File: config.mk
export PLATFORM = ihp-sg13g2
export DESIGN_NAME = mmu_sram_resp
export DESIGN_NICKNAME = d
export VERILOG_FILES = /design/src/rtl/mmu_sram_resp_pkg.sv /design/src/rtl/mmu_load_fmt.sv /design/src/rtl/mmu_sram_resp.sv
export SDC_FILE = /design/constraint.sdc
export NUM_CORES = 1
export LEC_CHECK = 0
export ABC_AREA = 1
export CORE_ASPECT_RATIO = 0.75
export CORE_UTILIZATION = 63
export DETAILED_ROUTE_END_ITERATION = 7
export DONT_BUFFER_PORTS = 1
export PLACE_DENSITY = 0.78
export RECOVER_POWER = 100
export SKIP_LAST_GASP = 1
export SLEW_MARGIN = 10
export SYNTH_ARGS = -nofsm -noshare
export SYNTH_HDL_FRONTEND = slang
export SYNTH_SLANG_ARGS = --single-unit
File: constraint.sdc
create_clock -name clk -period 1.2 [get_ports clk]
set_input_delay 0.12 -clock clk [delete_from_list [all_inputs] [get_ports clk]]
set_output_delay 0.12 -clock clk [all_outputs]
set_load 0.05 [all_outputs]
File: src/rtl/mmu_sram_resp_pkg.sv
// Shared operation encodings and state type for the MMU-side SRAM responder.
package mmu_sram_resp_pkg;

  localparam int MEM_OPT_WIDTH = 3;

  localparam logic [MEM_OPT_WIDTH-1:0] MEM_OPT_NONE = 3'd0;
  localparam logic [MEM_OPT_WIDTH-1:0] MEM_OPT_LW   = 3'd1;
  localparam logic [MEM_OPT_WIDTH-1:0] MEM_OPT_SW   = 3'd2;
  localparam logic [MEM_OPT_WIDTH-1:0] MEM_OPT_LB   = 3'd3;
  localparam logic [MEM_OPT_WIDTH-1:0] MEM_OPT_LBU  = 3'd4;
  localparam logic [MEM_OPT_WIDTH-1:0] MEM_OPT_SB   = 3'd5;

  typedef enum logic [1:0] {
    ST_IDLE   = 2'd0,
    ST_ACCESS = 2'd1,
    ST_DONE   = 2'd2
  } state_t;

  // Codes 6 and 7 are reserved and behave exactly like NONE.
  function automatic logic opt_is_load(input logic [MEM_OPT_WIDTH-1:0] opt);
    return (opt == MEM_OPT_LW) || (opt == MEM_OPT_LB) || (opt == MEM_OPT_LBU);
  endfunction

  function automatic logic opt_is_store(input logic [MEM_OPT_WIDTH-1:0] opt);
    return (opt == MEM_OPT_SW) || (opt == MEM_OPT_SB);
  endfunction

  function automatic logic opt_valid(input logic [MEM_OPT_WIDTH-1:0] opt);
    return opt_is_load(opt) || opt_is_store(opt);
  endfunction

endpackage

File: src/rtl/mmu_load_fmt.sv
// Combinational load formatter: picks the addressed byte lane and extends it,
// or passes the whole word through for LW.
module mmu_load_fmt
  import mmu_sram_resp_pkg::*;
(
  input  logic [MEM_OPT_WIDTH-1:0] opt,
  input  logic [1:0]               off,
  input  logic [31:0]              word,
  output logic [31:0]              result
);

  logic [7:0] byte_sel;

  always_comb begin
    byte_sel = word[7:0];
    case (off)
      2'd0:    byte_sel = word[7:0];
      2'd1:    byte_sel = word[15:8];
      2'd2:    byte_sel = word[23:16];
      default: byte_sel = word[31:24];
    endcase

    case (opt)
      MEM_OPT_LB:  result = {{24{byte_sel[7]}}, byte_sel};
      MEM_OPT_LBU: result = {24'h000000, byte_sel};
      default:     result = word;
    endcase
  end

endmodule

File: src/rtl/mmu_sram_resp.sv
// MMU-side responder driving a timed access on an asynchronous 32-bit SRAM.
// Optional word-alignment check enabled with `define MMU_ALIGN_CHECK_EN.
module mmu_sram_resp
  import mmu_sram_resp_pkg::*;
#(
  parameter int ADDR_BITS   = 20,
  parameter int WAIT_CYCLES = 2
)
(
  input  logic                     clk,
  input  logic                     rst,
  input  logic [MEM_OPT_WIDTH-1:0] req_opt,
  input  logic [31:0]              req_addr,
  input  logic [31:0]              req_wdata,
  output logic [31:0]              rsp_rdata,
  output logic                     busy,
  output logic                     addr_err,
  output logic [ADDR_BITS-1:0]     sram_addr,
  output logic [31:0]              sram_dout,
  input  logic [31:0]              sram_din,
  output logic                     sram_doe,
  output logic                     sram_ce_n,
  output logic                     sram_oe_n,
  output logic                     sram_we_n,
  output logic [3:0]               sram_be_n
);

  localparam int CNT_W = $clog2(WAIT_CYCLES + 1);
  localparam logic [CNT_W-1:0] CNT_FIRST = CNT_W'(1);
  localparam logic [CNT_W-1:0] CNT_LAST  = CNT_W'(WAIT_CYCLES);

  state_t                   state;
  state_t                   state_nxt;
  logic [CNT_W-1:0]         cnt;
  logic [MEM_OPT_WIDTH-1:0] opt_q;
  logic [1:0]               off_q;
  logic                     req_valid;
  logic                     accept;
  logic                     misaligned;
  logic [31:0]              load_result;
  logic                     unused_addr_bits;

  assign unused_addr_bits = &{1'b0, req_addr[31:ADDR_BITS+2]};
  assign req_valid        = opt_valid(req_opt);

`ifdef MMU_ALIGN_CHECK_EN
  logic err_q;

  assign misaligned = ((req_opt == MEM_OPT_LW) || (req_opt == MEM_OPT_SW)) &&
                      (req_addr[1:0] != 2'b00);
  assign addr_err   = err_q;

  // Rejected word access: the pulse lands in the DONE cycle it shares with busy.
  always_ff @(posedge clk) begin
    if (rst) begin
      err_q <= 1'b0;
    end else begin
      err_q <= accept && misaligned;
    end
  end
`else
  assign misaligned = 1'b0;
  assign addr_err   = 1'b0;
`endif

  always_ff @(posedge clk) begin
    if (rst) begin
      state <= ST_IDLE;
    end else begin
      state <= state_nxt;
    end
  end

  // busy must rise in the request cycle itself, hence the combinational IDLE term.
  always_comb begin
    state_nxt = state;
    accept    = 1'b0;
    busy      = 1'b0;
    case (state)
      ST_IDLE: begin
        busy = req_valid;
        if (req_valid) begin
          accept    = 1'b1;
          state_nxt = misaligned ? ST_DONE : ST_ACCESS;
        end
      end
      ST_ACCESS: begin
        busy = 1'b1;
        if (cnt == CNT_LAST) begin
          state_nxt = ST_DONE;
        end
      end
      ST_DONE: begin
        busy      = 1'b1;
        state_nxt = ST_IDLE;
      end
      default: begin
        state_nxt = ST_IDLE;
      end
    endcase
  end

  mmu_load_fmt u_load_fmt (
    .opt    (opt_q),
    .off    (off_q),
    .word   (sram_din),
    .result (load_result)
  );

  // SRAM strobes are registered so the pads see clean levels from the accept edge.
  always_ff @(posedge clk) begin
    if (rst) begin
      cnt       <= '0;
      opt_q     <= MEM_OPT_NONE;
      off_q     <= 2'b00;
      rsp_rdata <= 32'h0;
      sram_addr <= '0;
      sram_dout <= 32'h0;
      sram_doe  <= 1'b0;
      sram_ce_n <= 1'b1;
      sram_oe_n <= 1'b1;
      sram_we_n <= 1'b1;
      sram_be_n <= 4'hF;
    end else begin
      case (state)
        ST_IDLE: begin
          if (accept) begin
            opt_q <= req_opt;
            off_q <= req_addr[1:0];
            cnt   <= CNT_FIRST;
            if (!misaligned) begin
              sram_ce_n <= 1'b0;
              sram_addr <= req_addr[ADDR_BITS+1:2];
              if (opt_is_load(req_opt)) begin
                sram_oe_n <= 1'b0;
                sram_be_n <= 4'h0;
              end else if (req_opt == MEM_OPT_SW) begin
                sram_we_n <= 1'b0;
                sram_doe  <= 1'b1;
                sram_be_n <= 4'h0;
                sram_dout <= req_wdata;
              end else begin
                sram_we_n <= 1'b0;
                sram_doe  <= 1'b1;
                sram_be_n <= ~(4'b0001 << req_addr[1:0]);
                sram_dout <= {4{req_wdata[7:0]}};
              end
            end
          end
        end
        ST_ACCESS: begin
          if (cnt == CNT_LAST) begin
            if (opt_is_load(opt_q)) begin
              rsp_rdata <= load_result;
            end
            sram_ce_n <= 1'b1;
            sram_oe_n <= 1'b1;
            sram_we_n <= 1'b1;
            sram_doe  <= 1'b0;
            sram_be_n <= 4'hF;
          end else begin
            cnt <= cnt + CNT_FIRST;
          end
        end
        default: begin
        end
      endcase
    end
  end

endmodule

File: ihp-sg13g2_excerpts/config.mk
# Excerpt of ihp-sg13g2/config.mk
# A value set with ?= is a default, which the design's own settings replace.
export DONT_USE_CELLS += \
sg13g2_lgcp_1 \
sg13g2_sighold \
sg13g2_slgcp_1 \
sg13g2_dfrbp_2
export IO_PLACER_V ?= Metal2
export IO_PLACER_H ?= Metal3
export MIN_ROUTING_LAYER    ?= Metal2
export MAX_ROUTING_LAYER    ?= Metal5
File: ihp-sg13g2_excerpts/tech.lef
# Excerpt of ihp-sg13g2/lef/sg13g2_tech.lef
LAYER Metal2
  TYPE ROUTING ;
  DIRECTION VERTICAL ;
  PITCH 0.48 ;
  WIDTH 0.20 ;
END Metal2
LAYER Metal3
  TYPE ROUTING ;
  DIRECTION HORIZONTAL ;
  PITCH 0.42 ;
  WIDTH 0.20 ;
END Metal3
LAYER Metal4
  TYPE ROUTING ;
  DIRECTION VERTICAL ;
  PITCH 0.48 ;
  WIDTH 0.20 ;
END Metal4
LAYER Metal5
  TYPE ROUTING ;
  DIRECTION HORIZONTAL ;
  PITCH 0.42 ;
  WIDTH 0.20 ;
END Metal5
# Excerpt of ihp-sg13g2/lef/sg13g2_stdcell.lef
SITE CoreSite
  CLASS CORE ;
  SIZE 0.48 BY 3.78 ;
END CoreSite
File: ihp-sg13g2_excerpts/setRC.tcl
# Excerpt of ihp-sg13g2/setRC.tcl
# Resistance in kohm and capacitance in pF, per um of wire. Final timing uses extracted values instead.
set_layer_rc -layer Metal2 -resistance 2.53519E-03 -capacitance 1.69121E-04
set_layer_rc -layer Metal3 -resistance 1.54329E-03 -capacitance 1.82832E-04
set_layer_rc -layer Metal4 -resistance 6.31424E-04 -capacitance 1.66454E-04
set_layer_rc -layer Metal5 -resistance 6.84051E-04 -capacitance 8.57431E-05
set_wire_rc -signal -resistance 2.07259E-03 -capacitance 1.73072E-04
set_wire_rc -clock -resistance 2.48603E-03 -capacitance 1.44812E-04
File: ihp-sg13g2_excerpts/cells.lib
/* Excerpt of the cell library that the flow read, with its values unchanged. Cells: for some kinds
   of gate, the type with the most total area after synthesis (run 1). It also covers part of the
   worst setup path after synthesis (run 1). Delay tables are given for some arcs of that path, cut
   to the rows and columns near its slews and loads. The other tables are samples, cut to their
   first index points. Everything else is left out. */
/* ihp-sg13g2/lib/sg13g2_stdcell_typ_1p20V_25C.lib */
library (sg13g2_stdcell_typ_1p20V_25C) {
  delay_model : table_lookup;
  capacitive_load_unit (1,pf);
  leakage_power_unit : "1pW";
  time_unit : "1ns";
  voltage_unit : "1V";
  nom_temperature : 25;
  nom_voltage : 1.2;
  operating_conditions (sg13g2_stdcell_typ_1p20V_25C) {
    process : 1;
    temperature : 25;
    voltage : 1.2;
  }
  power_lut_template (POWER_7x7ds1) {
    variable_1 : input_transition_time;
    variable_2 : total_output_net_capacitance;
  }
  lu_table_template (TIMING_DELAY_7x7ds1) {
    variable_1 : input_net_transition;
    variable_2 : total_output_net_capacitance;
  }
  power_lut_template (passive_POWER_7x1ds1) {
    variable_1 : input_transition_time;
  }
  cell (sg13g2_a21oi_2) {
    area : 14.5152;
    cell_leakage_power : 228.946;
    pin (Y) {
      direction : "output";
      function : "!((A1*A2)+B1)";
      timing () {
        related_pin : "A1";
        timing_sense : negative_unate;
        timing_type : combinational;
        cell_rise (TIMING_DELAY_7x7ds1) {
          index_1 ("0.0186, 0.0966");
          index_2 ("0.001, 0.0468, 0.078");
          values ( \
            "0.0426892, 0.17852, 0.269002", \
            "0.0672979, 0.210893, 0.301835" \
          );
        }
      }
    }
    pin (A1) {
      direction : "input";
      capacitance : 0.00581304;
    }
    pin (A2) {
      direction : "input";
      capacitance : 0.00608028;
    }
    pin (B1) {
      direction : "input";
      capacitance : 0.00564011;
    }
  }
  cell (sg13g2_buf_8) {
    area : 23.5872;
    pin (X) {
      direction : "output";
      function : "A";
      timing () {
        related_pin : "A";
        timing_sense : positive_unate;
        timing_type : combinational;
        cell_fall (TIMING_DELAY_7x7ds1) {
          index_1 ("0.0186, 0.0966");
          index_2 ("0.001, 0.1872, 0.312");
          values ( \
            "0.0630408, 0.128584, 0.164302", \
            "0.100198, 0.166951, 0.202729" \
          );
        }
      }
    }
    pin (A) {
      direction : "input";
      capacitance : 0.00856578;
    }
  }
  cell (sg13g2_dfrbpq_1) {
    area : 48.9888;
    cell_leakage_power : 510.516;
    pin (Q) {
      direction : "output";
      function : "IQ";
      timing () {
        related_pin : "CLK";
        timing_sense : non_unate;
        timing_type : rising_edge;
        cell_rise (TIMING_DELAY_7x7ds1) {
          index_1 ("0.0186, 0.0966, 0.174");
          index_2 ("0.0234, 0.039, 0.0648");
          values ( \
            "0.221556, 0.264872, 0.336742", \
            "0.259702, 0.303134, 0.374646", \
            "0.28525, 0.328671, 0.400172" \
          );
        }
      }
    }
    pin (CLK) {
      direction : "input";
      capacitance : 0.00276968;
      internal_power () {
        rise_power (passive_POWER_7x1ds1) {
          index_1 ("0.0186, 0.0966");
          values ( \
            "0.0110468, 0.0106605" \
          );
        }
      }
    }
    pin (D) {
      direction : "input";
      capacitance : 0.00141962;
    }
    pin (RESET_B) {
      direction : "input";
      capacitance : 0.00508666;
    }
    ff (IQ,IQN) {
      clear : "RESET_B'";
      clocked_on : "CLK";
      next_state : "D";
    }
  }
  cell (sg13g2_inv_4) {
    area : 10.8864;
    pin (Y) {
      direction : "output";
      function : "!(A)";
      timing () {
        related_pin : "A";
        timing_sense : negative_unate;
        timing_type : combinational;
        cell_rise (TIMING_DELAY_7x7ds1) {
          index_1 ("0.0186, 0.0966, 0.174");
          index_2 ("0.001, 0.0936");
          values ( \
            "0.01671, 0.0844096", \
            "0.031066, 0.126824", \
            "0.0379709, 0.16034" \
          );
        }
      }
    }
    pin (A) {
      direction : "input";
      capacitance : 0.0112211;
    }
  }
  cell (sg13g2_nand2_1) {
    area : 7.2576;
    cell_leakage_power : 81.2456;
    pin (Y) {
      direction : "output";
      function : "!(A*B)";
      internal_power () {
        related_pin : "B";
        rise_power (POWER_7x7ds1) {
          index_1 ("0.0186, 0.0966, 0.174");
          index_2 ("0.001, 0.0234");
          values ( \
            "0.00191815, 0.00206323", \
            "0.00176814, 0.00192937", \
            "0.00188254, 0.00186873" \
          );
        }
      }
    }
    pin (A) {
      direction : "input";
      capacitance : 0.00288593;
    }
    pin (B) {
      direction : "input";
      capacitance : 0.00297812;
    }
  }
  cell (sg13g2_nand2_2) {
    area : 10.8864;
    pin (Y) {
      direction : "output";
      function : "!(A*B)";
      timing () {
        related_pin : "A";
        timing_sense : negative_unate;
        timing_type : combinational;
        cell_fall (TIMING_DELAY_7x7ds1) {
          index_1 ("0.0186, 0.0966");
          index_2 ("0.001, 0.0468");
          values ( \
            "0.027759, 0.128487", \
            "0.0486642, 0.169885" \
          );
        }
      }
    }
    pin (A) {
      direction : "input";
      capacitance : 0.00559162;
    }
    pin (B) {
      direction : "input";
      capacitance : 0.00571313;
    }
  }
  cell (sg13g2_nand2b_2) {
    area : 14.5152;
    pin (Y) {
      direction : "output";
      function : "!(!A_N*B)";
      timing () {
        related_pin : "B";
        timing_sense : negative_unate;
        timing_type : combinational;
        cell_fall (TIMING_DELAY_7x7ds1) {
          index_1 ("0.0186, 0.0966");
          index_2 ("0.001, 0.0468, 0.078");
          values ( \
            "0.0274965, 0.129096, 0.195818", \
            "0.0485484, 0.170376, 0.237851" \
          );
        }
      }
    }
    pin (A_N) {
      direction : "input";
      capacitance : 0.00219968;
    }
    pin (B) {
      direction : "input";
      capacitance : 0.00561566;
    }
  }
  cell (sg13g2_nor2b_2) {
    area : 12.7008;
    pin (Y) {
      direction : "output";
      function : "!(A+!B_N)";
      timing () {
        related_pin : "B_N";
        timing_sense : positive_unate;
        timing_type : combinational;
        cell_rise (TIMING_DELAY_7x7ds1) {
          index_1 ("0.0186, 0.0966");
          index_2 ("0.001, 0.0468");
          values ( \
            "0.0785573, 0.213982", \
            "0.116584, 0.252127" \
          );
        }
      }
    }
    pin (A) {
      direction : "input";
      capacitance : 0.00567165;
    }
    pin (B_N) {
      direction : "input";
      capacitance : 0.00268047;
    }
  }
}
# After elaboration in Yosys (flattened, before gate mapping)
# Index checks and enable logic that the tools add are counted.
totals:
  regBits: 101
  out_inout_bits: 94
  wordCells: 83
classes:
  add_sub_neg: 1
  n_eq_ne: 19
  shift: 1
  n_mux: 30
  bitwise_logic: 2
  reduce_logical: 18
op_table:
  columns: ["operator", "n"]
  rows:
  - ["32-bit one-hot mux with 2 select lines", 1]
  - ["32-bit two-way mux", 1]
  - ["8-bit one-hot mux with 3 select lines", 1]
  - ["4-bit two-way mux", 4]
  - ["2-bit != test, second input constant", 6]
  - ["3-bit AND reduction", 4]
  - ["1-bit two-way mux", 11]
  - ["1-bit one-hot mux with 2 select lines", 5]
  - ["3-bit by 2-bit equality test with 1-bit output, second input constant", 3]
  - ["3-bit equality test, second input constant", 3]
  - ["2-bit two-way mux", 4]
  - ["2-bit one-hot mux with 2 select lines", 2]
  - ["4-bit one-hot mux with 2 select lines", 1]
  - ["4-bit AND reduction", 2]
  - ["2-bit equality test, second input constant", 3]
  - ["3-bit by 1-bit equality test with 1-bit output, second input constant", 2]
  - ["1-bit logical OR", 6]
  - ["2-bit by 1-bit equality test with 1-bit output, second input constant", 2]
  - ["2-bit logical NOT", 2]
  - ["4-bit NOT", 1]
  - ["2-bit AND reduction", 2]
  - ["1-bit by 2-bit << shifter with 4-bit output, first input constant", 1]
  - ["2-bit by 1-bit adder with 2-bit output, second input constant", 1]
  - ["2-bit nonzero test", 1]
  - ["other kinds (2)", 2]

# Depth between registers and ports, before layout
# Gate-level depths: netlist (run 1).
depth:
  ltp_word: 8
  ltp_mapped: 10

# Cells and area by module
# Synthesis (run 1) repeated with hierarchy kept, for this count alone.
hier_totals:
  cells_unflattened: 755
  hier_area_um2: 11160.4
modules_own_cells:
  columns: ["module", "n_inst", "cells_each", "area_each_um2", "seq_area_each_um2"]
  rows:
  - ["mmu_sram_resp", 1, 624, 9944.7, 4947.9]
  - ["mmu_load_fmt", 1, 131, 1215.6, 0.0]

# Worst setup path before layout (run 1)
# No wires, ideal clock.
synth_timing:
  kind: "register -> register"
  startpoint: "register state[0]"
  endpoint: "register rsp_rdata[30]"
  setup_ns: 0.118
  arrival_time_ns: 0.882
  required_ns: 1.082
  path_slack_ns: 0.200
  stages_incl_launch_ff: 10
  period_less_slack_ns: 1.000
  path_cell_list: "dfrbpq_1 -> inv_8 -> nor2_2 -> nand2b_2 -> inv_4 -> nand2_2 -> buf_8 -> buf_16 -> a21oi_2 -> nor2b_2"
synth_via:
  elab_chain_len: 2
synth_rtl:
  columns: ["element", "line", "source"]
  rows:
  - ["start, declared", "mmu_sram_resp.sv:32", "state_t state;"]
  - ["start signal, assigned", "mmu_sram_resp.sv:70", "state <= state_nxt;"]
  - ["2-bit by 1-bit equality test with 1-bit output", "mmu_sram_resp.sv:125", "case (state)"]
  - ["3-bit AND reduction (no source line)", null, null]
  - ["end signal, assigned", "mmu_sram_resp.sv:154", "rsp_rdata <= load_result;"]
  - ["end, declared", "mmu_sram_resp.sv:15", "output logic [31:0] rsp_rdata,"]
# Every way passes these cells.
# A chain may end at the register's enable or synchronous reset.

# Worst setup path in the final report (run 1)
layout_timing:
  startpoint: "register state[0]"
  endpoint: "register sram_dout[12]"
layout_via:
  elab_chain_len: 3
layout_rtl:
  columns: ["element", "line", "source"]
  rows:
  - ["2-bit logical NOT *", "mmu_sram_resp.sv:79, mmu_sram_resp.sv:125", null]
  - ["1-bit two-way mux", "mmu_sram_resp.sv:79", "case (state)"]
  - ["3-bit AND reduction (no source line) *", null, null]
  - ["end signal, assigned", "mmu_sram_resp.sv:141", "sram_dout <= req_wdata;"]
  - ["end signal, assigned", "mmu_sram_resp.sv:146", "sram_dout <= {4{req_wdata[7:0]}};"]
  - ["end, declared", "mmu_sram_resp.sv:19", "output logic [31:0] sram_dout,"]
# Mark *: on every way between the ends. The rest lies on a longest branch, timed or not.

# Cells and area after synthesis (run 1), for the excerpt's cell types
synth_cell_usage:
  columns: ["cell_type", "n", "total_area_um2"]
  rows:
  - ["dfrbpq_1", 101, 4947.9]
  - ["nand2_1", 104, 754.8]
  - ["a21oi_2", 50, 725.8]
  - ["nand2_2", 38, 413.7]
  - ["buf_8", 17, 401.0]
  - ["nor2b_2", 21, 266.7]
  - ["nand2b_2", 2, 29.0]
  - ["inv_4", 1, 10.9]
  - ["other types (18)", 332, 3024.6]
  - ["total", 666, 10574.3]

# Cell delays on the worst setup path before layout (run 1)
# No wires, ideal clock.
synth_launch:
  kind: "register -> register"
  launch_clk_at_ns: 0.0000
synth_path_arcs:
  columns: ["cell_type", "pins", "edges", "input_slew_ns", "fanout", "load_pF", "arc_delay_ns"]
  rows:
  - ["dfrbpq_1", "CLK to Q", "rise to rise", 0.0000, 4, 0.0347, 0.2438]
  - ["inv_8", "A to Y", "rise to fall", 0.1484, 5, 0.0169, 0.0451]
  - ["nor2_2", "B to Y", "fall to rise", 0.0324, 3, 0.0116, 0.0681]
  - ["nand2b_2", "B to Y", "rise to fall", 0.0680, 4, 0.0248, 0.1004]
  - ["inv_4", "A to Y", "fall to rise", 0.0910, 3, 0.0117, 0.0409]
  - ["nand2_2", "A to Y", "rise to fall", 0.0324, 1, 0.0084, 0.0484]
  - ["buf_8", "A to X", "fall to fall", 0.0408, 10, 0.0907, 0.1053]
  - ["buf_16", "A to X", "fall to fall", 0.0495, 10, 0.0586, 0.0881]
  - ["a21oi_2", "A1 to Y", "fall to rise", 0.0278, 1, 0.0027, 0.0508]
  - ["nor2b_2", "B_N to Y", "rise to rise", 0.0409, 1, 0.0014, 0.0906]
synth_path_end:
  arrival_time_ns: 0.8816
  required_ns: 1.0820
  path_slack_ns: 0.2005

==> impl_metrics.ini, run 1 <==
[cells_and_area]
drive_above_1_share_pct = 22.7
final_area_sq_um = 12700
fin_nets = 958
area.growth.synth_to_final_pct = 20.1
fin_cells = 870

[pwr]
ir_worst_vdd_uv = 29100
p_leak_nw = 328
p_per_area_nw_per_um2 = 726

[placed_design]
gp_congestion = 0.530
dp_hpwl_microns = 17000
port_buffers = 0
dp_slack_ns = 0.0392
placed_area_sq_um = 11200
dp_cells = 795

[critical_path]
r2r-start = state[0]
crit_end = sram_dout[12]
crit_path_end_kind = register
cpPeakStageDelay_ns = 0.23
start_kind = register
path_cells = nor2_2 -> nand3_1 -> buf_1 -> nor2b_2 -> buf_8 -> buf_2 -> nand2_2 -> a21oi_2
criticalPathCategory = reg2reg
rr_endpoint = sram_dout[12]
rrSetupSlack_ns = 0.02
crit_fanout = 8
cp-startpoint = state[0]
r2r_cells = 8
cp.required_ns = 1.37
cpMaxStageDelayCell = dfrbpq_2
arrival_ns = 1.35

[timing]
drv_fanout = 3
tns_ns = 0
whs_ns = 0.00289
min_period_over_period_pct = 98.1
clock_skew_ns = 0.00361
hold_violations = 0
finalCriticalPeriod_ns = 1.18
setup_viol = 0
worst_pin_slew_ns = 0.439
maxSlewViolCount = 0
rsz0062_at_grt = true
worst_slew_margin_rel_pct = 82.5
fmax_mhz = 849
setup_slack_ns = 0.0222

[global_routing]
grt_first_pass_wirelength_microns = 35100
track_usage_pct = 11.5
gr-total-overflow = 0
antenna_found_initial = 1
grt_max_degree = 65
grt_pass1_vias = 4950

[die]
initial_core_util_pct = 64.6
rows = 29
dieArea_sq_um = 27200
die_h_microns = 147
coreArea_sq_um = 16400
die_x_microns = 185
tap_cells = 0
io_pins = 195

[synth]
yosysSeqAreaShare_pct = 46.8
synth_seq_cells = 101
syn_area_per_cell_sq_um = 15.9
yosysWarnings = 1
yosysTopAreaCell = dfrbpq_1
synth_cells = 666
synthTopCellsByArea = dfrbpq_1 47%, nand2_1 7.1%, a21oi_2 6.9%
synth_top_area_share_pct = 46.8
synth_area_sq_um = 10600
synth_cell_types = 26

[run]
max_cap_viol_count = 0

[clock_network]
cts_made_buffers = 17
clkTransAtPathRegs_ns = 0.03
cts.sinks = 101
ctsRootBufferMaster = buf_8
cts_max_level = 4
clk_latency_ns = 0.30
cts_tree = built
cts_buffer_depth = 2

[routing]
vias = 4962
drt_iter0_drc = 314
vias_per_cell = 5.70
drtAntennaViolNets = 0
drc = 0
drt-total-wl_microns = 24100
drt-pass1-iter-count = 5
wl_per_cell_microns = 27.7

[hold_path]
hp-class = in2reg

[outcome]
violations = max-fanout violations
status = complete, but fails checks
==> metrics by stage <==
stage / util, % / total power [mW]
detailed placement: 68.3 / 6.04
global route: 77.6 / 9.49
global placement: 68.3 / 6.00
finish: 77.6 / 9.22
floorplan: - / 5.92
CTS: 76.4 / 9.15
==> critical path: cells and delay by family (launching register included) <==
| kind | cells | cell delay (ns) |
|---|---|---|
| buf+inv | 3 | 0.36 |
| compound gates | 1 | 0.09 |
| simple gates | 4 | 0.38 |
| flops | 1 | 0.23 |
==> cell type report <==
cell class	count	area, sq um
clock buffers	17	749
diodes	4	21.8
repair buffers	115	1370
clock inverters	11	59.9
fillers	638	3670
tie cells	102	740
multi-input cells	431	4300
inverters	89	512
flip-flops and latches	101	4950
==> flip-flops by register name, summed over array words and instances, names as in the netlist <==
| signal | cells |
|---|---|
| sram_oe_n | 1 |
| rsp_rdata | 32 |
| sram_doe | 1 |
| off_q | 2 |
| sram_dout | 32 |
| cnt | 2 |
| sram_be_n | 4 |
| sram_ce_n | 1 |
| sram_addr | 20 |
| state | 2 |
| opt_q | 3 |
| sram_we_n | 1 |
==> worst min path at each step <==
| stage | startpoint | slack, ns | end | cells after the start |
|---|---|---|---|---|
| after floorplan | req_opt[2] | 0.22 | opt_q[2] | 2 |
| after global placement | rst | 0.20 | sram_dout[12] | 1 |
| after detailed placement | rst | 0.21 | sram_dout[12] | 1 |
| after CTS | rst | -0.11 | sram_dout[12] | 1 |
| after global routing | rst | 0.02 | sram_we_n | 2 |
| final | rst | 0.003 | off_q[1] | 3 |
==> layout by cell type (no fill, tap or decap) <==
cell type / Yosys / final
a21o_1: 1 / 1
a21oi_1: 42 / 42
a21oi_2: 50 / 50
antennanp: 0 / 4
buf_1: 6 / 49
buf_16: 4 / 17
buf_2: 10 / 14
buf_4: 6 / 12
buf_8: 17 / 5
dfrbpq_1: 101 / 100
dfrbpq_2: 0 / 1
dlygate4sd3_1: 0 / 35
inv_1: 82 / 93
inv_2: 5 / 5
inv_4: 1 / 1
inv_8: 1 / 1
nand2_1: 104 / 104
nand2_2: 38 / 38
nand2b_1: 1 / 1
nand2b_2: 2 / 2
nand3_1: 30 / 30
nor2_1: 23 / 23
nor2_2: 6 / 6
nor2b_1: 30 / 30
nor2b_2: 21 / 21
nor3_2: 24 / 24
o21ai_1: 59 / 59
tiehi: 1 / 101
tielo: 1 / 1
==> where the power goes <==
group / total, mW / switching [mW] / internal [mW]
clock network: 3.05 / 1.03 / 2.02
registers: 5.25 / 0.426 / 4.82
logic: 0.930 / 0.569 / 0.361
==> synth_stat cells (all sizes together) <==
| master | instances |
|---|---|
| a21o | 1 |
| a21oi | 92 |
| buf | 43 |
| dfrbpq | 101 |
| inv | 89 |
| nand2 | 142 |
| nand2b | 3 |
| nand3 | 30 |
| nor2 | 29 |
| nor2b | 51 |
| nor3 | 24 |
| o21ai | 59 |
| tiehi | 1 |
| tielo | 1 |
==> routing by layer <==
metal,global-route usage [%],wire [microns],up-vias
Metal3,17.3,10200,192
Metal1,-,-,2488
Metal5,0,8,-
Metal2,29.7,12700,2280
Metal4,0.314,1140,2
==> logic make-up (layout without fill, tap and decap cells) <==
| kind of cell | Yosys count | count (layout) | share of synthesized area [%] |
|---|---|---|---|
| AOI/OAI and AO/OA | 152 | 152 | 15.6 |
| other | 2 | 106 | 0.137 |
| and+or+nand+nor | 279 | 279 | 25.0 |
| buffers and inverters | 132 | 232 | 12.4 |
| DFF | 101 | 101 | 46.8 |
==> timing repair <==
action | CTS | global route
pin swaps | 0 | 4
gates resized for setup | 1 | 7
endpoints found under the setup margin | 1 | 45
setup buffers | 0 | 7
hold buffers | 32 | 4
hold endpoints to repair | 84 | 48
Note: power is estimated with default switching activity, not from simulation.
==> inputs of run 2 (changes only) <==
--- a/config.mk
+++ b/config.mk
@@ -10,6 +10,7 @@
 export CORE_UTILIZATION = 63
 export DETAILED_ROUTE_END_ITERATION = 7
 export DONT_BUFFER_PORTS = 1
+export GPL_TIMING_DRIVEN = 1
 export PLACE_DENSITY = 0.78
 export RECOVER_POWER = 100
 export SKIP_LAST_GASP = 1
==> constraint.sdc (replaced) <==
create_clock -name clk -period 1.3 [get_ports clk]
set_input_delay 0.13 -clock clk [delete_from_list [all_inputs] [get_ports clk]]
set_output_delay 0.13 -clock clk [all_outputs]
set_load 0.05 [all_outputs]
==> run 2 against run 1 <==
The run still ends with max-fanout violations unresolved. Die area stayed put. Sequential power shrank 7.8%. Largest power group unchanged. Register-to-register slack improved by 0.02 ns. Utilization shrank 1.8 points. Critical endpoint is now sram_we_n. Clock power shrank 8.5%. Via count decreased by 3.0%. Power fell by 8.5%. Global-route usage is 0.20 points lower. Fmax fell by 6.6%. First-iteration DRC count down 16%. Sequential cell count unchanged. Highest routed layer unchanged. Final area fell by 2.3%.
==> impl_metrics.ini, run 2 (synthesis results as in run 1) <==
[cells_and_area]
final_area_sq_um = 12400
antenna-diode-count = 0
fin_nets = 943
drive_above_1_share_pct = 18.7
layout_common_cells = 110 x nand2_1, 101 x tiehi, 100 x dfrbpq_1, 94 x inv_1, 59 x o21ai_1
fillers = 708
reg_top3 = rsp_rdata x32, sram_dout x32, sram_addr x20
area.growth.synth_to_final_pct = 17.4
multi_input_area_sq_um = 4170
regArea_sq_um = 4950
layout_commonest_cell = nand2_1

[critical_path]
path_buf_inv = 2
cpPeakStageDelay_ns = 0.23
arrival_ns = 1.44
crit_path_end_kind = register
start_kind = register
rrSetupSlack_ns = 0.04
critical_path.top_delay_family = simple AND/OR/NAND/NOR gates
criticalPathCategory = reg2reg
cp.required_ns = 1.48
path_cells = nor2_2 -> nand3_1 -> buf_4 -> buf_1 -> nand2_1 -> nand2b_1 -> nand2_1 -> nand2_1
cpMaxStageDelayCell = dfrbpq_2
crit_fanout = 7
r2r-start = state[0]
worst_path_most_repeated_cell = nand2_1
r2r_cells = 8
rr_endpoint = sram_we_n

[die]
die_h_microns = 147
tap_cells = 0
initial_core_util_pct = 64.6
rows = 29
io_pins = 195
coreArea_sq_um = 16400
die_x_microns = 185
dieArea_sq_um = 27200

[timing]
hold_violations = 0
setup_slack_ns = 0.0384
min_period_over_period_pct = 97.0
tns_ns = 0
rsz0062_at_grt = false
finalCriticalPeriod_ns = 1.26
setup_viol = 0
clock_skew_ns = 0.00818
worst_slew_margin_rel_pct = 86.0
fmax_mhz = 793
drv_fanout = 3
worst_pin_slew_ns = 0.352
maxSlewViolCount = 0

[run]
max_cap_viol_count = 0

[pwr]
ir_worst_vdd_uv = 8820
p_leak_nw = 331
p_per_area_nw_per_um2 = 680

[placed_design]
port_buffers = 0
dp_slack_ns = 0.0571
dp_hpwl_microns = 16700
placed_area_sq_um = 11000
gp_congestion = 0.529

[routing]
drt-total-wl_microns = 22800
wl_per_cell_microns = 26.8
drt_iter0_drc = 263
drtAntennaViolNets = 0
vias = 4813
vias_per_cell = 5.66
drc = 0
drt-pass1-iter-count = 4

[clock_network]
clkTransAtPathRegs_ns = 0.03
cts_tree = built
ctsRootBufferMaster = buf_8
cts_buffer_depth = 2
cts.sinks = 101
clk_latency_ns = 0.30
cts_max_level = 4
cts_made_buffers = 17

[hold_path]
hold_end = off_q[1]
min_path_cells = 3
hold_path.startpoint = rst
hp-class = in2reg

[global_routing]
gr-total-overflow = 0
grt_first_pass_wirelength_microns = 35000
grt_pass1_vias = 4908
antenna_found_initial = 0
grt_max_degree = 65
track_usage_pct = 11.3

[outcome]
status = complete, but fails checks
violations = max-fanout violations
## run 2: cell types whose count changed in the layout (fill, tap and decap cells not counted), sizes merged
cell / previous run / this run
antennanp: 4 / 0
buf: 97 / 80
dlygate4sd3: 35 / 37
## run 2: layout make-up
cell class | instances | area share [%]
clock buffer | 17 | 6.04
clock inverter | 11 | 0.482
inverter | 89 | 4.11
multi-input combinational | 431 | 33.6
sequential | 101 | 39.9
tie | 102 | 5.96
timing repair buffer | 100 | 9.91
## run 2: power by group
| group | total [mW] | internal [mW] | switching [mW] |
|---|---|---|---|
| registers | 4.84 | 4.45 | 0.395 |
| logic | 0.806 | 0.309 | 0.498 |
| clock network | 2.79 | 1.87 | 0.919 |
| total | 8.44 | 6.63 | 1.81 |
## run 2: worst max-delay path by stage
stage             start            end  slack (ns)  cells past startpoint
6_report       state[0]      sram_we_n        0.04                      8
5_1_grt        state[0]  rsp_rdata[28]        0.01                      9
4_1_cts        state[0]  sram_dout[20]        0.01                      6
3_5_place_dp   state[0]  sram_dout[20]        0.06                      6
3_3_place_gp   state[0]  sram_dout[12]         0.1                      6
2_1_floorplan  state[0]  rsp_rdata[30]        0.30                      9
## run 2: worst register-to-register path, delay by kind of cell (launching register included)
family                 cells  stage delay (ns)
flip-flops                 1             0.23
buffers and inverters      2             0.26
AND/OR/NAND/NOR            6             0.67
## run 2: routing by layer
metal / GRT usage, % / vias to the layer above / wire length [microns]
Metal5: 0 / - / 11
Metal4: 0.132 / 4 / 855
Metal3: 17.2 / 159 / 9990
Metal2: 29.2 / 2203 / 12000
Metal1: - / 2447 / -
## run 2: stage by stage
step / util (%) / power (mW) / hold WS [ns] / std cells
after global placement: 67.4 / 5.52 / 0.213 / 781
final: 75.8 / 8.44 / 0.0199 / 851
after CTS: 75.8 / 8.42 / -0.104 / 843
after floorplan: - / 5.46 / 0.229 / 766
after detailed placement: 67.4 / 5.55 / 0.217 / 781
after global routing: 75.8 / 8.69 / 0.0282 / 851
## run 2: timing repair
item                       in CTS  in global routing
setup buffers                   0                  4
setup endpoints to repair       0                 43
resized for setup               0                  4
hold buffers                   34                  4
hold endpoints to repair       70                 50
==> inputs of run 3 (changes only) <==
--- a/config.mk
+++ b/config.mk
@@ -7,11 +7,11 @@
 export LEC_CHECK = 0
 export ABC_AREA = 1
 export CORE_ASPECT_RATIO = 0.75
-export CORE_UTILIZATION = 63
+export CORE_UTILIZATION = 50
 export DETAILED_ROUTE_END_ITERATION = 7
 export DONT_BUFFER_PORTS = 1
 export GPL_TIMING_DRIVEN = 1
-export PLACE_DENSITY = 0.78
+export PLACE_DENSITY = 0.63
 export RECOVER_POWER = 100
 export SKIP_LAST_GASP = 1
 export SLEW_MARGIN = 10
==> run 3 against run 2 <==
The run still ends with max-fanout violations unresolved. Utilization fell by 14 points. Die area up 20%. Cell count rose by 1.2%. Worst hold slack worse by 0.00097 ns. Worst setup slack gained 0.061 ns. Routed wire length rose by 2.3%. Critical path depth grew 1. Critical path type unchanged.
==> impl_metrics.ini, run 3 (synthesis results as in run 1) <==
[cells_and_area]
layout_commonest_cell = nand2_1
layout_common_cells = 112 x nand2_1, 101 x dfrbpq_1, 101 x tiehi, 93 x inv_1, 61 x a21oi_1
regArea_sq_um = 4950
antenna-diode-count = 0
area.growth.synth_to_final_pct = 17.7
fin_nets = 953
fillers = 1052
drive_above_1_share_pct = 17.1
reg_top3 = rsp_rdata x32, sram_dout x32, sram_addr x20
multi_input_area_sq_um = 4130

[timing]
min_period_over_period_pct = 92.4
clock_skew_ns = 0.00856
finalCriticalPeriod_ns = 1.20
drv_fanout = 5
rsz0062_at_grt = false
fmax_mhz = 833
tns_ns = 0
maxSlewViolCount = 0
setup_slack_ns = 0.0991
hold_violations = 0
worst_slew_margin_rel_pct = 74.6
setup_viol = 0
worst_pin_slew_ns = 0.637
whs_ns = 0.0190

[pwr]
p_leak_nw = 564
p_per_area_nw_per_um2 = 680
ir_worst_vdd_uv = 11400

[critical_path]
r2r_cells = 9
start_kind = register
rrSetupSlack_ns = 0.1
r2r-start = state[0]
crit_fanout = 6
criticalPathCategory = reg2reg
cp.required_ns = 1.48
rr_endpoint = rsp_rdata[26]
arrival_ns = 1.38
crit_path_end_kind = register

[routing]
vias_per_cell = 5.39
route.top_layer_used = Metal4
drc = 0
drt-pass1-iter-count = 4
vias = 4637
drt-total-wl_microns = 23400
wl_per_cell_microns = 27.1
drtAntennaViolNets = 0
dr_wl_metal3_microns = 10700
wl_metal4_microns = 388
drt_iter0_drc = 168
metal2_length_microns = 12300

[hold_path]
hold_path.startpoint = rst
hp-class = in2reg
hold_end = off_q[0]
min_path_cells = 3

[clock_network]
clkTransAtPathRegs_ns = 0.03
cts_max_level = 4
cts_buffer_depth = 2
cts.sinks = 101
cts_made_buffers = 17
clk_latency_ns = 0.30
cts_tree = built
ctsRootBufferMaster = buf_8

[die]
die_h_microns = 161
rows = 32
initial_core_util_pct = 52.2
tap_cells = 0
io_pins = 195
coreArea_sq_um = 20300
dieArea_sq_um = 32700
die_x_microns = 203

[global_routing]
grt_first_pass_wirelength_microns = 34900
track_usage_pct = 9.47
antenna_found_initial = 0
grt_max_degree = 65
grt_pass1_vias = 4853
gr-total-overflow = 0

[placed_design]
dp_hpwl_microns = 17800
gp_congestion = 0.550
dp_slack_ns = 0.0520
port_buffers = 0

[outcome]
violations = max-fanout violations
status = complete, but fails checks

[run]
max_cap_viol_count = 0
-- run 3: repair_timing --
| item | in CTS | in global routing |
|---|---|---|
| gates resized for setup | 0 | 2 |
| hold endpoints to repair | 81 | 35 |
| setup buffers | 0 | 2 |
| endpoints found under the setup margin | 0 | 20 |
| hold buffers | 34 | 11 |
-- run 3: how the worst max path moves through the flow --
stage,from,end,cells after the start
after floorplan,state[0],rsp_rdata[30],9
after global placement,state[0],sram_addr[8],7
after detailed placement,state[0],sram_addr[4],7
after CTS,state[0],sram_addr[4],7
after global routing,off_q[0],rsp_rdata[1],8
final,state[0],rsp_rdata[26],9
-- run 3: area by class of cell --
cell class / count / area share, %
repair buffers: 110 / 10.5
clock buffers: 17 / 6.02
tie cells: 102 / 5.95
flip-flops and latches: 101 / 39.7
clock inverters: 11 / 0.481
multi-input cells: 431 / 33.2
inverters: 89 / 4.11
-- run 3: metrics by stage --
| stage | area [sq um] | utilization (%) | power [mW] | cells |
|---|---|---|---|---|
| 2_1_floorplan | 11300 | - | 5.46 | 766 |
| 3_3_place_gp | 11000 | 54.3 | 5.52 | 786 |
| 3_5_place_dp | 11000 | 54.3 | 5.55 | 786 |
| 4_1_cts | 12400 | 61.1 | 8.46 | 848 |
| 5_1_grt | 12400 | 61.4 | 8.75 | 861 |
| 6_report | 12400 | 61.4 | 8.46 | 861 |
-- run 3: report_power, final --
group | internal (mW) | switching [mW]
logic | 0.310 | 0.482
registers | 4.45 | 0.392
clock network | 1.87 | 0.964
total | 6.63 | 1.84
-- run 3: worst max-delay path, stage by stage (launching register included) --
cell,delay (ns)
dfrbpq_1,0.27
inv_8,0.05
nor2_2,0.08
nand2b_2,0.08
inv_4,0.04
nand2_2,0.05
buf_4,0.09
buf_1,0.15
nor3_1,0.20
nor2b_2,0.05
-- run 3: metal layers --
metal,vias to the layer above,GRT usage [%]
Metal2,2102,23.5
Metal5,-,0
Metal1,2469,-
Metal4,0,0.110
Metal3,66,15.2
